$ cat src/rtl/comp_seq_if.sv
// Sample/result bundle for the comparator: the source drives the operands and
// their valid qualifier, the comparator returns its decision and counters.
interface comp_seq_if #(
    parameter int WIDTH = 8,
    parameter int CNT_W = 8
);
    logic             in_valid;
    logic [WIDTH-1:0] a;
    logic [WIDTH-1:0] b;
    logic [3:0]       r;
    logic             stable;
    logic [2:0]       lock_res;
    logic             change;
    logic [CNT_W-1:0] gt_cnt;
    logic [CNT_W-1:0] eq_cnt;
    logic [CNT_W-1:0] lt_cnt;

    modport master (
        output in_valid, a, b,
        input  r, stable, lock_res, change, gt_cnt, eq_cnt, lt_cnt
    );

    modport slave (
        input  in_valid, a, b,
        output r, stable, lock_res, change, gt_cnt, eq_cnt, lt_cnt
    );
endinterface

$ cat src/rtl/comp_seq.sv
// Registered magnitude comparator with a persistence filter that only reports
// a locked GT/EQ/LT decision after PERSIST identical consecutive samples, plus
// saturating per-outcome event counters.
module comp_seq #(
    parameter int WIDTH   = 8,
    parameter int SIGNED  = 0,
    parameter int PERSIST = 3,
    parameter int CNT_W   = 8
) (
    input  logic       clk_i,
    input  logic       rst_ni,
    input  logic       clr_i,
    comp_seq_if.slave  bus
);

    localparam int SW = (PERSIST < 2) ? 1 : $clog2(PERSIST + 1);
    localparam logic [SW-1:0]    PMAX    = SW'(PERSIST);
    localparam logic [CNT_W-1:0] CNT_MAX = {CNT_W{1'b1}};

    typedef enum logic [1:0] {IDLE, TRACK, LOCKED} state_t;

    state_t           state_q;
    logic [3:0]       r_q;
    logic [SW-1:0]    streak_q;
    logic [SW-1:0]    streak_d;
    logic [2:0]       last_res_q;
    logic             stable_q;
    logic [2:0]       lock_res_q;
    logic             change_q;
    logic [CNT_W-1:0] gt_cnt_q;
    logic [CNT_W-1:0] eq_cnt_q;
    logic [CNT_W-1:0] lt_cnt_q;

    logic [WIDTH-1:0] opA;
    logic [WIDTH-1:0] opB;
    logic             isGt;
    logic             isEq;
    logic             isLt;
    logic [2:0]       resCur;
    logic             lockNow;

    assign opA    = bus.a;
    assign opB    = bus.b;
    assign isEq   = (opA == opB);
    assign isGt   = (SIGNED != 0) ? ($signed(opA) > $signed(opB)) : (opA > opB);
    assign isLt   = !isGt && !isEq;
    assign resCur = {isGt, isEq, isLt};

    // Streak for the incoming sample: extends while the result repeats, capped
    // at PERSIST; any new result (or the first sample out of IDLE) restarts at 1
    always_comb begin
        streak_d = SW'(1);
        if (state_q != IDLE && resCur == last_res_q) begin
            streak_d = (streak_q >= PMAX) ? PMAX : streak_q + SW'(1);
        end
        lockNow = (streak_d >= PMAX);
    end

    // Filter FSM, result register and counters; all advance only on accepted samples
    always_ff @(posedge clk_i) begin
        if (!rst_ni) begin
            state_q    <= IDLE;
            r_q        <= '0;
            streak_q   <= '0;
            last_res_q <= '0;
            stable_q   <= 1'b0;
            lock_res_q <= '0;
            change_q   <= 1'b0;
            gt_cnt_q   <= '0;
            eq_cnt_q   <= '0;
            lt_cnt_q   <= '0;
        end else if (clr_i) begin
            state_q    <= IDLE;
            r_q[3]     <= 1'b0;
            streak_q   <= '0;
            last_res_q <= '0;
            stable_q   <= 1'b0;
            lock_res_q <= '0;
            change_q   <= 1'b0;
            gt_cnt_q   <= '0;
            eq_cnt_q   <= '0;
            lt_cnt_q   <= '0;
        end else begin
            change_q <= 1'b0;
            r_q[3]   <= bus.in_valid;
            if (bus.in_valid) begin
                r_q[2:0]   <= resCur;
                last_res_q <= resCur;
                streak_q   <= streak_d;
                if (isGt && gt_cnt_q != CNT_MAX) gt_cnt_q <= gt_cnt_q + CNT_W'(1);
                if (isEq && eq_cnt_q != CNT_MAX) eq_cnt_q <= eq_cnt_q + CNT_W'(1);
                if (isLt && lt_cnt_q != CNT_MAX) lt_cnt_q <= lt_cnt_q + CNT_W'(1);
                if (lockNow) begin
                    state_q    <= LOCKED;
                    stable_q   <= 1'b1;
                    lock_res_q <= resCur;
                    change_q   <= (resCur != lock_res_q);
                end else begin
                    state_q <= TRACK;
                end
            end
        end
    end

    assign bus.r        = r_q;
    assign bus.stable   = stable_q;
    assign bus.lock_res = lock_res_q;
    assign bus.change   = change_q;
    assign bus.gt_cnt   = gt_cnt_q;
    assign bus.eq_cnt   = eq_cnt_q;
    assign bus.lt_cnt   = lt_cnt_q;

endmodule
$ cat src/flat_wrapper.sv
// flat-port wrapper written by rule: the top's interface ports become plain ports
module comp_seq_flat 
#(
    parameter int WIDTH   = 8,
    parameter int SIGNED  = 0,
    parameter int PERSIST = 3,
    parameter int CNT_W   = 8
)
  (clk_i, rst_ni, clr_i, bus_in_valid, bus_a, bus_b, bus_r, bus_stable, bus_lock_res, bus_change, bus_gt_cnt, bus_eq_cnt, bus_lt_cnt);
  comp_seq_if #(.WIDTH(WIDTH), .CNT_W(CNT_W)) bus_i ();
  input  logic clk_i;
  input  logic rst_ni;
  input  logic clr_i;
  input wire logic [$bits(bus_i.in_valid)-1:0] bus_in_valid;
  input wire logic [$bits(bus_i.a)-1:0] bus_a;
  input wire logic [$bits(bus_i.b)-1:0] bus_b;
  output wire logic [$bits(bus_i.r)-1:0] bus_r;
  output wire logic [$bits(bus_i.stable)-1:0] bus_stable;
  output wire logic [$bits(bus_i.lock_res)-1:0] bus_lock_res;
  output wire logic [$bits(bus_i.change)-1:0] bus_change;
  output wire logic [$bits(bus_i.gt_cnt)-1:0] bus_gt_cnt;
  output wire logic [$bits(bus_i.eq_cnt)-1:0] bus_eq_cnt;
  output wire logic [$bits(bus_i.lt_cnt)-1:0] bus_lt_cnt;
  assign bus_i.in_valid = bus_in_valid;
  assign bus_i.a = bus_a;
  assign bus_i.b = bus_b;
  assign bus_r = bus_i.r;
  assign bus_stable = bus_i.stable;
  assign bus_lock_res = bus_i.lock_res;
  assign bus_change = bus_i.change;
  assign bus_gt_cnt = bus_i.gt_cnt;
  assign bus_eq_cnt = bus_i.eq_cnt;
  assign bus_lt_cnt = bus_i.lt_cnt;
  comp_seq #(.WIDTH(WIDTH), .SIGNED(SIGNED), .PERSIST(PERSIST), .CNT_W(CNT_W)) u_core (.clk_i(clk_i), .rst_ni(rst_ni), .clr_i(clr_i), .bus(bus_i));
endmodule
$ cat config.mk
export PLATFORM = ihp-sg13g2
export DESIGN_NAME = comp_seq_flat
export DESIGN_NICKNAME = d
export VERILOG_FILES = /design/src/rtl/comp_seq_if.sv /design/src/rtl/comp_seq.sv /design/src/flat_wrapper.sv
export SDC_FILE = /design/constraint.sdc
export NUM_CORES = 1
export LEC_CHECK = 0
export BUFFER_PORTS_ARGS = -buffer_cell sg13g2_buf_2
export CORE_ASPECT_RATIO = 0.8
export CORE_MARGIN = 22
export CORE_UTILIZATION = 30
export DETAILED_ROUTE_END_ITERATION = 8
export GPL_ROUTABILITY_DRIVEN = 0
export PLACE_DENSITY = 0.6
export REMOVE_ABC_BUFFERS = 1
export SLEW_MARGIN = 10
export SYNTH_ARGS = -nofsm -noshare
export SYNTH_HDL_FRONTEND = slang
export SYNTH_SLANG_ARGS = --single-unit
$ cat constraint.sdc
create_clock -name clk_i -period 1.55 [get_ports clk_i]
set_input_delay 0.2325 -clock clk_i [delete_from_list [all_inputs] [get_ports clk_i]]
set_output_delay 0.2325 -clock clk_i [all_outputs]
set_load 0.03 [all_outputs]
# Word-level counts from Yosys, hierarchy flattened
# Cells that the tools add are included.
[word_totals] reg_bits=40 latch_bits=0 ram_bits=0 mem_bits_ro=0 out_inout_bits=33 memories=0
[classes] addsub=4 mul=0 div_mod_pow=0 n_lt_le_gt_ge=3 eq_ne=6 n_shift=0 muxes=3 bitwise_logic=4 n_reduce_logical=15
[op_table] operator="$add A8 B1 Y8 const B" n=3
[op_table] operator="$ne A8 B8 Y1 const B" n=3
[op_table] operator="$reduce_and A2 Y1" n=5
[op_table] operator="$eq A8 B8 Y1" n=1
[op_table] operator="$gt A8 B8 Y1" n=1
[op_table] operator="$mux W2" n=3
[op_table] operator="$logic_and A1 B1 Y1" n=5
[op_table] operator="$ge A2 B2 Y1 const B" n=2
[op_table] operator="$not A1 Y1" n=4
[op_table] operator="$reduce_or A4 Y1" n=1
[op_table] operator="$eq A3 B3 Y1" n=1
[op_table] operator="$ne A3 B3 Y1" n=1
[op_table] operator="$add A2 B1 Y2 const B" n=1
[op_table] operator="$logic_not A1 Y1" n=2
[op_table] operator="$reduce_bool A2 Y1" n=1
[op_table] operator="$reduce_or A2 Y1" n=1

# Longest topological paths before layout
# Gate-level depths: netlist of run 1.
[depth] word_depth=9 ltp_mapped=9 mapped_depth_nobuf=7

# Worst setup path before layout of run 1
# Ideal clock, no wire load.
[synth_path] path_kind="in2reg" from="input bus_b[4]" to="register u_core.lock_res_q[2] (netlist: u_core.bus.lock_res[2])" setup_ns=0.122 arrival_ns=1.372 path_slack_ns=0.056 path_stages=8 path_buffers=1 path_cell_list="nor2b_1 -> nor3_1 -> or4_1 -> a221oi_1 -> buf_2 -> o21ai_1 -> o21ai_1 -> mux2_1"
[synth_between] elab_chain_cells=8
[synth_rtl] element="start: declaration" line_no="flat_wrapper.sv:16" text="input wire logic [$bits(bus_i.b)-1:0] bus_b;"
[synth_rtl] element="$gt A8 B8 Y1 / $eq A8 B8 Y1 (equally long branches)" line_no="comp_seq.sv:45, comp_seq.sv:44"
[synth_rtl] element="$logic_not A1 Y1" line_no="comp_seq.sv:46" text="assign isLt = !isGt && !isEq;"
[synth_rtl] element="$logic_and A1 B1 Y1" line_no="comp_seq.sv:46"
[synth_rtl] element="$eq A3 B3 Y1" line_no="comp_seq.sv:53" text="if (state_q != IDLE && resCur == last_res_q) begin"
[synth_rtl] element="$logic_and A1 B1 Y1" line_no="comp_seq.sv:53"
[synth_rtl] element="$mux W2" line_no="comp_seq.sv:53"
[synth_rtl] element="$ge A2 B2 Y1" line_no="comp_seq.sv:56" text="lockNow = (streak_d >= PMAX);"
[synth_rtl] element="$reduce_and A2 Y1 (no source line)"
[synth_rtl] element="end signal: assignment" line_no="comp_seq.sv:96" text="lock_res_q <= resCur;"
[synth_rtl] element="end: declaration" line_no="comp_seq.sv:28" text="logic [2:0] lock_res_q;"
# Several ways; a longest one is shown, not always the timed one.
# A chain may end at the register's enable or synchronous reset.

# Final worst setup path of run 1
[layout_path] from="input bus_b[4]" to="register u_core.change_q (netlist: u_core.bus.change)"
[layout_between] elab_chain_cells=9
[layout_rtl] element="$gt A8 B8 Y1 / $eq A8 B8 Y1 (equally long branches)" line_no="comp_seq.sv:45, comp_seq.sv:44"
[layout_rtl] element="$logic_not A1 Y1" line_no="comp_seq.sv:46"
[layout_rtl] element="$logic_and A1 B1 Y1" line_no="comp_seq.sv:46"
[layout_rtl] element="$eq A3 B3 Y1" line_no="comp_seq.sv:53"
[layout_rtl] element="$logic_and A1 B1 Y1" line_no="comp_seq.sv:53"
[layout_rtl] element="$mux W2" line_no="comp_seq.sv:53"
[layout_rtl] element="$ge A2 B2 Y1" line_no="comp_seq.sv:56"
[layout_rtl] element="$not A1 Y1 (no source line)"
[layout_rtl] element="$reduce_or A4 Y1 (no source line)"
[layout_rtl] element="end signal: assignment" line_no="comp_seq.sv:97" text="change_q <= (resCur != lock_res_q);"
[layout_rtl] element="end: declaration" line_no="comp_seq.sv:29" text="logic change_q;"
# Several ways; a longest one is shown, not always the timed one.

==> results of run 1 <==
power by group through the flow:
stage	clock network (uW)	logic [uW]	registers [uW]
floorplan	0	73.9	1440
global placement	0	146	1430
detailed placement	0	149	1430
CTS	452	149	1410
global route	487	167	1410
finish	432	149	1410
placed cells by master (no fill, tap or decap), drive strengths merged, types with 2 or more instances in the layout:
cell | netlist | layout
xor2 | 17 | 17
nand2b | 8 | 8
and4 | 3 | 3
and3 | 4 | 4
nor2b | 10 | 10
nor3 | 10 | 10
buf | 10 | 79
a21oi | 14 | 14
nand4 | 4 | 4
inv | 12 | 12
nor2 | 29 | 29
a221oi | 3 | 3
dfrbpq | 40 | 40
tiehi | 1 | 40
nor4 | 5 | 5
xnor2 | 5 | 5
nand3 | 10 | 10
mux2 | 7 | 7
nand2 | 14 | 14
a21o | 2 | 2
o21ai | 13 | 13
or3 | 6 | 6
and2 | 16 | 16
through the flow:
| step | power, uW | cells | setup slack [ps] |
|---|---|---|---|
| global route | 2066 | 352 | 19.86 |
| global placement | 1576 | 343 | -27.76 |
| finish | 1994 | 352 | 153.7 |
| floorplan | 1509 | 273 | -338.5 |
| CTS | 2014 | 352 | 148.9 |
| detailed placement | 1579 | 343 | -85.74 |
state kept, by name (all words and copies together) (netlist names), 2 cells and up:
signal	cells
u_core.state_q	2
u_core.streak_q	2
u_core.bus.r	4
u_core.bus.eq_cnt	8
u_core.bus.lt_cnt	8
u_core.last_res_q	3
u_core.bus.gt_cnt	8
u_core.bus.lock_res	3
worst max path at each step:
stage,startpoint,end,slack (ps),depth (start not counted)
5_1_grt,bus_b[4],u_core.bus.change,20,10
6_report,bus_b[4],u_core.bus.change,150,10
4_1_cts,bus_b[4],u_core.bus.change,150,10
2_1_floorplan,bus_b[4],u_core.bus.lock_res[2],-340,7
3_3_place_gp,bus_b[4],u_core.bus.lt_cnt[6],-30,9
3_5_place_dp,bus_b[4],u_core.bus.change,-90,10
cell families (layout without fill, tap and decap cells):
group | count (synthesis) | after routing
other | 1 | 40
and+or+nand+nor | 120 | 120
buffers and inverters | 22 | 91
DFF | 40 | 40
AOI/OAI and AO/OA | 32 | 32
muxes | 7 | 7
xor gates and xnor gates | 22 | 22
area by class of cell:
cell class / instances / area [um2]
tie cells: 40 / 290.3
repair buffers: 70 / 647.7
fillers: 868 / 8134
multi-input cells: 181 / 1853
inverters: 12 / 65.32
flip-flops and latches: 40 / 1960
clock buffers: 9 / 130.6
per-layer routing:
| metal | global-route usage [%] | routed length [um] | up-vias |
|---|---|---|---|
| Metal1 | - | - | 1032 |
| Metal5 | 0 | 0 | - |
| Metal2 | 10.10 | 4214 | 760 |
| Metal3 | 6.814 | 3177 | 18 |
| Metal4 | 0 | 72 | 0 |
==> metrics, run 1 <==
Port Buffers 52; DIE WIDTH 172.7 um; CP most frequent cell buf_2; CP required 1630 ps; Crit Path Category input pin to register; Max-cap violations 0; Well Taps 0; post-synthesis sequential area ratio 49.29%; Yosys cell types 27; hpwl dp 6146 um; post-synthesis compound-gate area fraction 7.896%; fraction of layout cells with a size suffix above 1 19.32%; Vias/cell 5.142; minimum clock period 1396 ps; worst slew pin tran 245.5 ps; worst path arrival time 1470 ps; area fraction of the dominant cell type after synthesis 49.29%; Num CTS Buffers 9; maximum fanout count along the critical path 4; global route total overflow 0; Post-Syn Area 3975 um2; ant diodes 0; first-pass GRT wire length 11500 um; Buf+Inv Stages, Crit Path 3; hold_ws 190.6 ps; xor and xnor fraction of the mapped netlist area 8.033%; RSZ-0062 raised after global routing false; Max Fclk 716.2 MHz; Synth area leaders dfrbpq_1 49%, xor2_1 6.2%, nor2_1 5.3%, and2_1 3.7%, a21oi_1 3.2%; Slew Viols, Final 0; largest net degree at the start of global routing 9; worst hold path cell count 2; outcome finished clean; final hold vios 0; row count 27; combinational family with the most area after synthesis simple AND/OR/NAND/NOR gates; Die Area 25380 um2; Clock Power Share 21.7%; CP max stage cell a221oi_1; TritonCTS clock tree done; Net Sw Power 311.1 uW; cells after synthesis 244; final-report setup violation count 0; via count 1810; PostCTS Resize Cnt 0; Sw Ratio 15.60%; Comb pwr share 7.5%; P_leak 0.5198 uW; final instance area 4946 um2; WL per Instance 21.20 um; reg-to-reg setup timing slack 290 ps; Worst-path clk slew 40 ps; list of most frequent post-synthesis cells 40 x dfrbpq_1, 29 x nor2_1, 17 x xor2_1, 16 x and2_1; Yosys reg bits 40; mux contribution to synthesized area 3.195%; Root Buffer buf_4; part of the cycle the worst path needs 90.08%; Max clock buf depth 2; FF-to-FF path depth 8; hold-fix buffers at CTS 0; slowest cell delay on critical path 260 ps; Nets 374; Starting Density 30.39%; Worst IR Drop VDD 0.002681 V; initial antenna violation count 0; core area 13080 um2; Slew headroom 90.21%; worst path cell trace buf_2, nor2b_1, nor3_1, or4_1, a221oi_1, buf_2, buf_1, or3_1, a21oi_1, nor4_1; Area Overhead vs Synth 24.42%; clk_skew 3.761 ps; Post-DP Area 4815 um2; synthesized area per cell 16.29 um2; GR Util All Layers 4.144%; power density cells 403.2 nW/um2; Crit. End Element register; Synth Flop Type dfrbpq_1; Reg2Reg Launch Point u_core.bus.gt_cnt[1]; post-layout util 37.81%; Skew-Pair Late Insertion Delay 220 ps; I/O Pins 53; DRC 0; clock sinks 40; H-tree lvl count 3; Hold Crit Start rst_ni; reg2reg end u_core.bus.gt_cnt[5]; post-synth top area cell dfrbpq_1; DRT antenna net count 0; setup TNS 0 ps; Reg power frac 70.9%; crit-path leading delay family simple AND/OR/NAND/NOR gates; most common cell in the netlist dfrbpq_1; drt first pass iters 4; setup bufs post-CTS 0; Die H 147.0 um; max-fanout violation count 0; Internal Power 1683 uW; Iteration-0 DRC Markers 52; crit path launch type input pin; overall routed net length 7463 um; Hold Crit Endpoint u_core.bus.r[1]; vias in the first global route 1871; Synthesis Warnings 1; class of the worst hold path input pin to register; simple-gate area share of the yosys netlist 27.48%
No activity file was read; power rests on OpenSTA's default activity.
==> run 2, diff against run 1 <==
--- a/config.mk
+++ b/config.mk
@@ -12,6 +12,7 @@
 export DETAILED_ROUTE_END_ITERATION = 8
 export GPL_ROUTABILITY_DRIVEN = 0
 export PLACE_DENSITY = 0.6
+export RECOVER_POWER = 50
 export REMOVE_ABC_BUFFERS = 1
 export SLEW_MARGIN = 10
 export SYNTH_ARGS = -nofsm -noshare
==> metrics, run 2 (synthesis results as in run 1) <==
CP required 1630 ps (about the same); Max Fclk 714.5 MHz (was 716.2 MHz); reg2reg end u_core.bus.gt_cnt[5] (unchanged); power density cells 407.8 nW/um2 (was 403.2 nW/um2); most common cell after layout, fill and taps aside buf_1 (was buf_2); Die Area 25380 um2 (unchanged); overall routed net length 7427 um (was 7463 um); P_leak 0.5192 uW (was 0.5198 uW); Nets 374 (unchanged); clock sinks 40 (unchanged); Max clock buf depth 2 (unchanged); part of the cycle the worst path needs 90.29% (was 90.08%); Net Sw Power 310.5 uW (was 311.1 uW); I/O Pins 53 (unchanged); Slew headroom 90.21% (about the same); Num CTS Buffers 9 (unchanged); Root Buffer buf_4 (unchanged); CP endpoint u_core.bus.change (unchanged); final-report setup violation count 0 (unchanged); reg-to-reg setup timing slack 300 ps (was 290 ps); H-tree lvl count 3 (unchanged); Worst-path clk slew 40 ps (about the same); Setup Slack @ Placement -85.74 ps (unchanged); placed cell count 343 (unchanged); fraction of layout cells with a size suffix above 1 9.659% (was 19.32%); worst hold path cell count 2 (unchanged); Power Total 1992 uW (was 1994 uW); minimum clock period 1400 ps (was 1396 ps); row count 27 (unchanged); max-fanout violation count 0 (unchanged); vias in the first global route 1871 (unchanged); Die H 147.0 um (unchanged); first-pass GRT wire length 11500 um (unchanged); PostCTS Resize Cnt 0 (unchanged); Crit. End Element register (unchanged); most frequent cells in the layout 46 x buf_1, 40 x dfrbpq_1, 40 x tiehi (was 55 x buf_2, 40 x dfrbpq_1, 40 x tiehi); Max-cap violations 0 (unchanged); final hold vios 0 (unchanged); Comb pwr share 7.4% (was 7.5%); non-filler cells, final 352 (unchanged); Port Buffers 52 (unchanged); Reg2Reg Launch Point u_core.bus.gt_cnt[1] (unchanged); Reg power frac 70.9% (about the same); hpwl dp 6146 um (unchanged); Sw Ratio 15.59% (was 15.60%); post-layout util 37.34% (was 37.81%); setup bufs post-CTS 0 (unchanged); Area Overhead vs Synth 22.87% (was 24.42%); WL per Instance 21.10 um (was 21.20 um); drt first pass iters 4 (unchanged); DRT antenna net count 0 (unchanged); outcome finished clean (unchanged); Skew-Pair Late Insertion Delay 220 ps (about the same); Well Taps 0 (unchanged); Internal Power 1681 uW (was 1683 uW); maximum fanout count along the critical path 4 (unchanged); worst path arrival time 1480 ps (was 1470 ps); crit path launch type input pin (unchanged); TritonCTS clock tree done (unchanged); DIE WIDTH 172.7 um (unchanged); worst slew pin tran 245.5 ps (about the same); class of the worst hold path input pin to register (unchanged); clk_skew 3.950 ps (was 3.761 ps); core area 13080 um2 (unchanged); Crit Path Category input pin to register (unchanged); ant diodes 0 (unchanged); Clock Power Share 21.7% (about the same); global route total overflow 0 (unchanged); largest net degree at the start of global routing 9 (unchanged); Setup WS post-layout 150.5 ps (was 153.7 ps); hold_ws 191.5 ps (was 190.6 ps); via count 1826 (was 1810); Vias/cell 5.188 (was 5.142); Worst IR Drop VDD 0.004987 V (was 0.002681 V); CP startpoint bus_b[4] (unchanged); DRC 0 (unchanged); hold-fix buffers at CTS 0 (unchanged); Slew Viols, Final 0 (unchanged); FF-to-FF path depth 8 (unchanged); RSZ-0062 raised after global routing false (unchanged); GR Util All Layers 4.144% (unchanged); Iteration-0 DRC Markers 49 (was 52); initial antenna violation count 0 (unchanged); Starting Density 30.39% (unchanged)
-- run 2: cell count changes in the layout (fill, tap and decap cells not counted) --
| cell | previous run | this run |
|---|---|---|
| buf_1 | 12 | 46 |
| buf_2 | 55 | 21 |
-- run 2: worst min path at each step --
stage,start,endpoint,slack [ps]
finish,rst_ni,u_core.bus.r[1],190
global route,rst_ni,u_core.bus.r[1],170
CTS,rst_ni,u_core.bus.r[1],180
detailed placement,u_core.bus.stable,u_core.bus.stable,290
global placement,u_core.bus.stable,u_core.bus.stable,290
floorplan,u_core.streak_q[1],u_core.bus.change,280
-- run 2: worst max-delay path, cell delays in order --
cell and delay [ps]:
buf_2 70, nor2b_1 100, nor3_1 50, or4_1 200, a221oi_1 260, buf_2 170, buf_1 100, or3_1 90
a21oi_1 60, nor4_1 150
-- run 2: per-layer routing --
metal / up-vias / global-route usage (%) / wire [um]
Metal4: 0 / 0 / 78
Metal1: 1032 / - / -
Metal5: - / 0 / 0
Metal3: 20 / 6.814 / 3189
Metal2: 774 / 10.10 / 4159
-- run 2: cell type report --
class	instances	area (um2)
Tie cell	40	290.3
Inverter	12	65.32
Clock buffer	9	130.6
Fill cell	881	8196
Sequential cell	40	1960
Multi-Input combinational cell	181	1853
Timing Repair Buffer	70	586.1
-- run 2: per-stage QoR --
| step | setup TNS (ps) | area, um2 |
|---|---|---|
| CTS | 0 | 4946 |
| global placement | -68.33 | 4815 |
| finish | 0 | 4884 |
| detailed placement | -399.8 | 4815 |
| floorplan | -2161 | 4168 |
| global route | 0 | 4884 |
-- run 2: power by group through the flow --
| stage | registers, uW | logic (uW) | clock network [uW] |
|---|---|---|---|
| final | 1410 | 147 | 432 |
| after global routing | 1410 | 165 | 487 |
| after CTS | 1410 | 149 | 452 |
| after detailed placement | 1430 | 149 | 0 |
| after global placement | 1430 | 146 | 0 |
| after floorplan | 1440 | 73.9 | 0 |
==> run 3, diff against run 2 <==
--- a/config.mk
+++ b/config.mk
@@ -6,14 +6,15 @@
 export NUM_CORES = 1
 export LEC_CHECK = 0
 export BUFFER_PORTS_ARGS = -buffer_cell sg13g2_buf_2
+export CELL_PAD_IN_SITES_DETAIL_PLACEMENT = 1
+export CELL_PAD_IN_SITES_GLOBAL_PLACEMENT = 2
 export CORE_ASPECT_RATIO = 0.8
 export CORE_MARGIN = 22
 export CORE_UTILIZATION = 30
 export DETAILED_ROUTE_END_ITERATION = 8
 export GPL_ROUTABILITY_DRIVEN = 0
-export PLACE_DENSITY = 0.6
+export PLACE_DENSITY = 0.82
 export RECOVER_POWER = 50
-export REMOVE_ABC_BUFFERS = 1
 export SLEW_MARGIN = 10
 export SYNTH_ARGS = -nofsm -noshare
 export SYNTH_HDL_FRONTEND = slang
==> metrics, run 3 (synthesis results as in run 1) <==
Root Buffer buf_4 (unchanged); Hold Crit Endpoint u_core.bus.r[2] (was u_core.bus.r[1]); core area 13080 um2 (unchanged); Setup WS post-layout 140.5 ps (was 150.5 ps); worst hold path cell count 2 (unchanged); drt first pass iters 4 (unchanged); initial antenna violation count 0 (unchanged); part of the cycle the worst path needs 90.93% (was 90.29%); Nets 376 (was 374); WL per Instance 23.14 um (was 21.10 um); via count 1829 (was 1826); Post-DP Area 4821 um2 (was 4815 um2); Num CTS Buffers 9 (unchanged); minimum clock period 1409 ps (was 1400 ps); Vias/cell 5.167 (was 5.188); Worst IR Drop VDD 0.004597 V (was 0.004987 V); crit path launch type input pin (unchanged); RSZ-0062 raised after global routing false (unchanged); Max-cap violations 0 (unchanged); DRT antenna net count 0 (unchanged); reg-to-reg setup timing slack 250 ps (was 300 ps); instance count on the critical path 10 (unchanged); storage element area 1960 um2 (unchanged); Reg2Reg Launch Point u_core.bus.gt_cnt[1] (unchanged); non-filler cells, final 354 (was 352); Port Buffers 52 (unchanged); final instance area 4886 um2 (was 4884 um2); Max Fclk 709.5 MHz (was 714.5 MHz); clk_skew 4.883 ps (was 3.950 ps); final hold vios 0 (unchanged); GR Util All Layers 4.607% (was 4.144%); placed cell count 345 (was 343); ant diodes 0 (unchanged); most frequent cells in the layout 52 x buf_1, 40 x dfrbpq_1, 40 x tiehi (was 46 x buf_1, 40 x dfrbpq_1, 40 x tiehi); setup bufs post-CTS 0 (unchanged); slowest cell delay on critical path 230 ps (was 260 ps); P_leak 0.4918 uW (was 0.5192 uW); first-pass GRT wire length 13080 um (was 11500 um); vias in the first global route 2039 (was 1871); Max clock buf depth 2 (unchanged); largest net degree at the start of global routing 9 (unchanged); TritonCTS clock tree done (unchanged); Starting Density 30.39% (unchanged); Crit. End Element register (unchanged); FF-to-FF path depth 8 (unchanged); DRC 0 (unchanged); post-layout util 37.36% (was 37.34%); PostCTS Resize Cnt 0 (unchanged); fraction of layout cells with a size suffix above 1 8.475% (was 9.659%); DIE WIDTH 172.7 um (unchanged); clock sinks 40 (unchanged); maximum fanout count along the critical path 3 (was 4); Slew Viols, Final 0 (unchanged); worst path cell trace buf_1, xor2_1, nor4_1, and2_1, a221oi_1, buf_1, and3_1, o21ai_1, buf_2, mux2_1 (was buf_2, nor2b_1, nor3_1, or4_1, a221oi_1, buf_2, buf_1, or3_1, a21oi_1, nor4_1); max-fanout violation count 0 (unchanged); outcome finished clean (unchanged); reg2reg end u_core.bus.gt_cnt[1] (was u_core.bus.gt_cnt[5]); Die H 147.0 um (unchanged); Worst-path clk slew 40 ps (about the same); Die Area 25380 um2 (unchanged); setup TNS 0 ps (unchanged); crit-path leading delay family simple AND/OR/NAND/NOR gates (unchanged); worst slew pin tran 220.6 ps (was 245.5 ps); CP required 1660 ps (was 1630 ps); H-tree lvl count 3 (unchanged); Well Taps 0 (unchanged); global route total overflow 0 (unchanged); Multi-input gate area 1853 um2 (unchanged); Fillers 981 (was 881); Buf+Inv Stages, Crit Path 3 (unchanged); power density cells 411.2 nW/um2 (was 407.8 nW/um2); class of the worst hold path input pin to register (unchanged); Setup Slack @ Placement -49.18 ps (was -85.74 ps); I/O Pins 53 (unchanged); Skew-Pair Late Insertion Delay 230 ps (was 220 ps); Iteration-0 DRC Markers 60 (was 49); CP most frequent cell buf_1 (was buf_2); final-report setup violation count 0 (unchanged); Area Overhead vs Synth 22.91% (was 22.87%); most common cell after layout, fill and taps aside buf_1 (unchanged); Slew headroom 91.20% (was 90.21%); overall routed net length 8192 um (was 7427 um); Crit Path Category input pin to register (unchanged); worst path arrival time 1520 ps (was 1480 ps); hpwl dp 6603 um (was 6146 um); CP max stage cell nor4_1 (was a221oi_1); hold-fix buffers at CTS 0 (unchanged); row count 27 (unchanged); Hold Crit Start rst_ni (unchanged)
==> run 3: per-layer routing <==
layer	GRT usage, %	wire length, um	vias to the layer above
Metal5	0	0	-
Metal4	0	22	0
Metal3	7.038	3340	6
Metal2	11.91	4829	784
Metal1	-	-	1039
==> run 3: final cells by class <==
class	instances	share of cell area (%)
sequential	40	40.10
timing repair buffer	72	12.03
tie	40	5.941
clock buffer	9	2.674
multi-input combinational	181	37.91
inverter	12	1.337
==> run 3: worst max-delay path by stage <==
stage	slack, ps	from	to
final	140	bus_b[3]	u_core.bus.lock_res[1]
after global routing	20	bus_b[3]	u_core.bus.change
after CTS	180	bus_b[3]	u_core.bus.lock_res[1]
after detailed placement	-50	bus_b[3]	u_core.bus.lock_res[1]
after global placement	-4	bus_b[4]	u_core.bus.lock_res[2]
after floorplan	60	bus_b[4]	u_core.bus.lock_res[2]
==> run 3: report_power, final <==
part           total (uW)  switching (uW)  internal, uW
logic                 151            89.3          61.9
registers            1410            5.12          1410
clock network         445             232           213
total                2010             327          1680
==> run 3: stage by stage <==
stage	hold slack (ps)	total power [uW]
6_report	191.9	2009
5_1_grt	173.6	2091
4_1_cts	178.2	2035
3_5_place_dp	305.3	1585
3_3_place_gp	295.2	1581
2_1_floorplan	280.1	1517
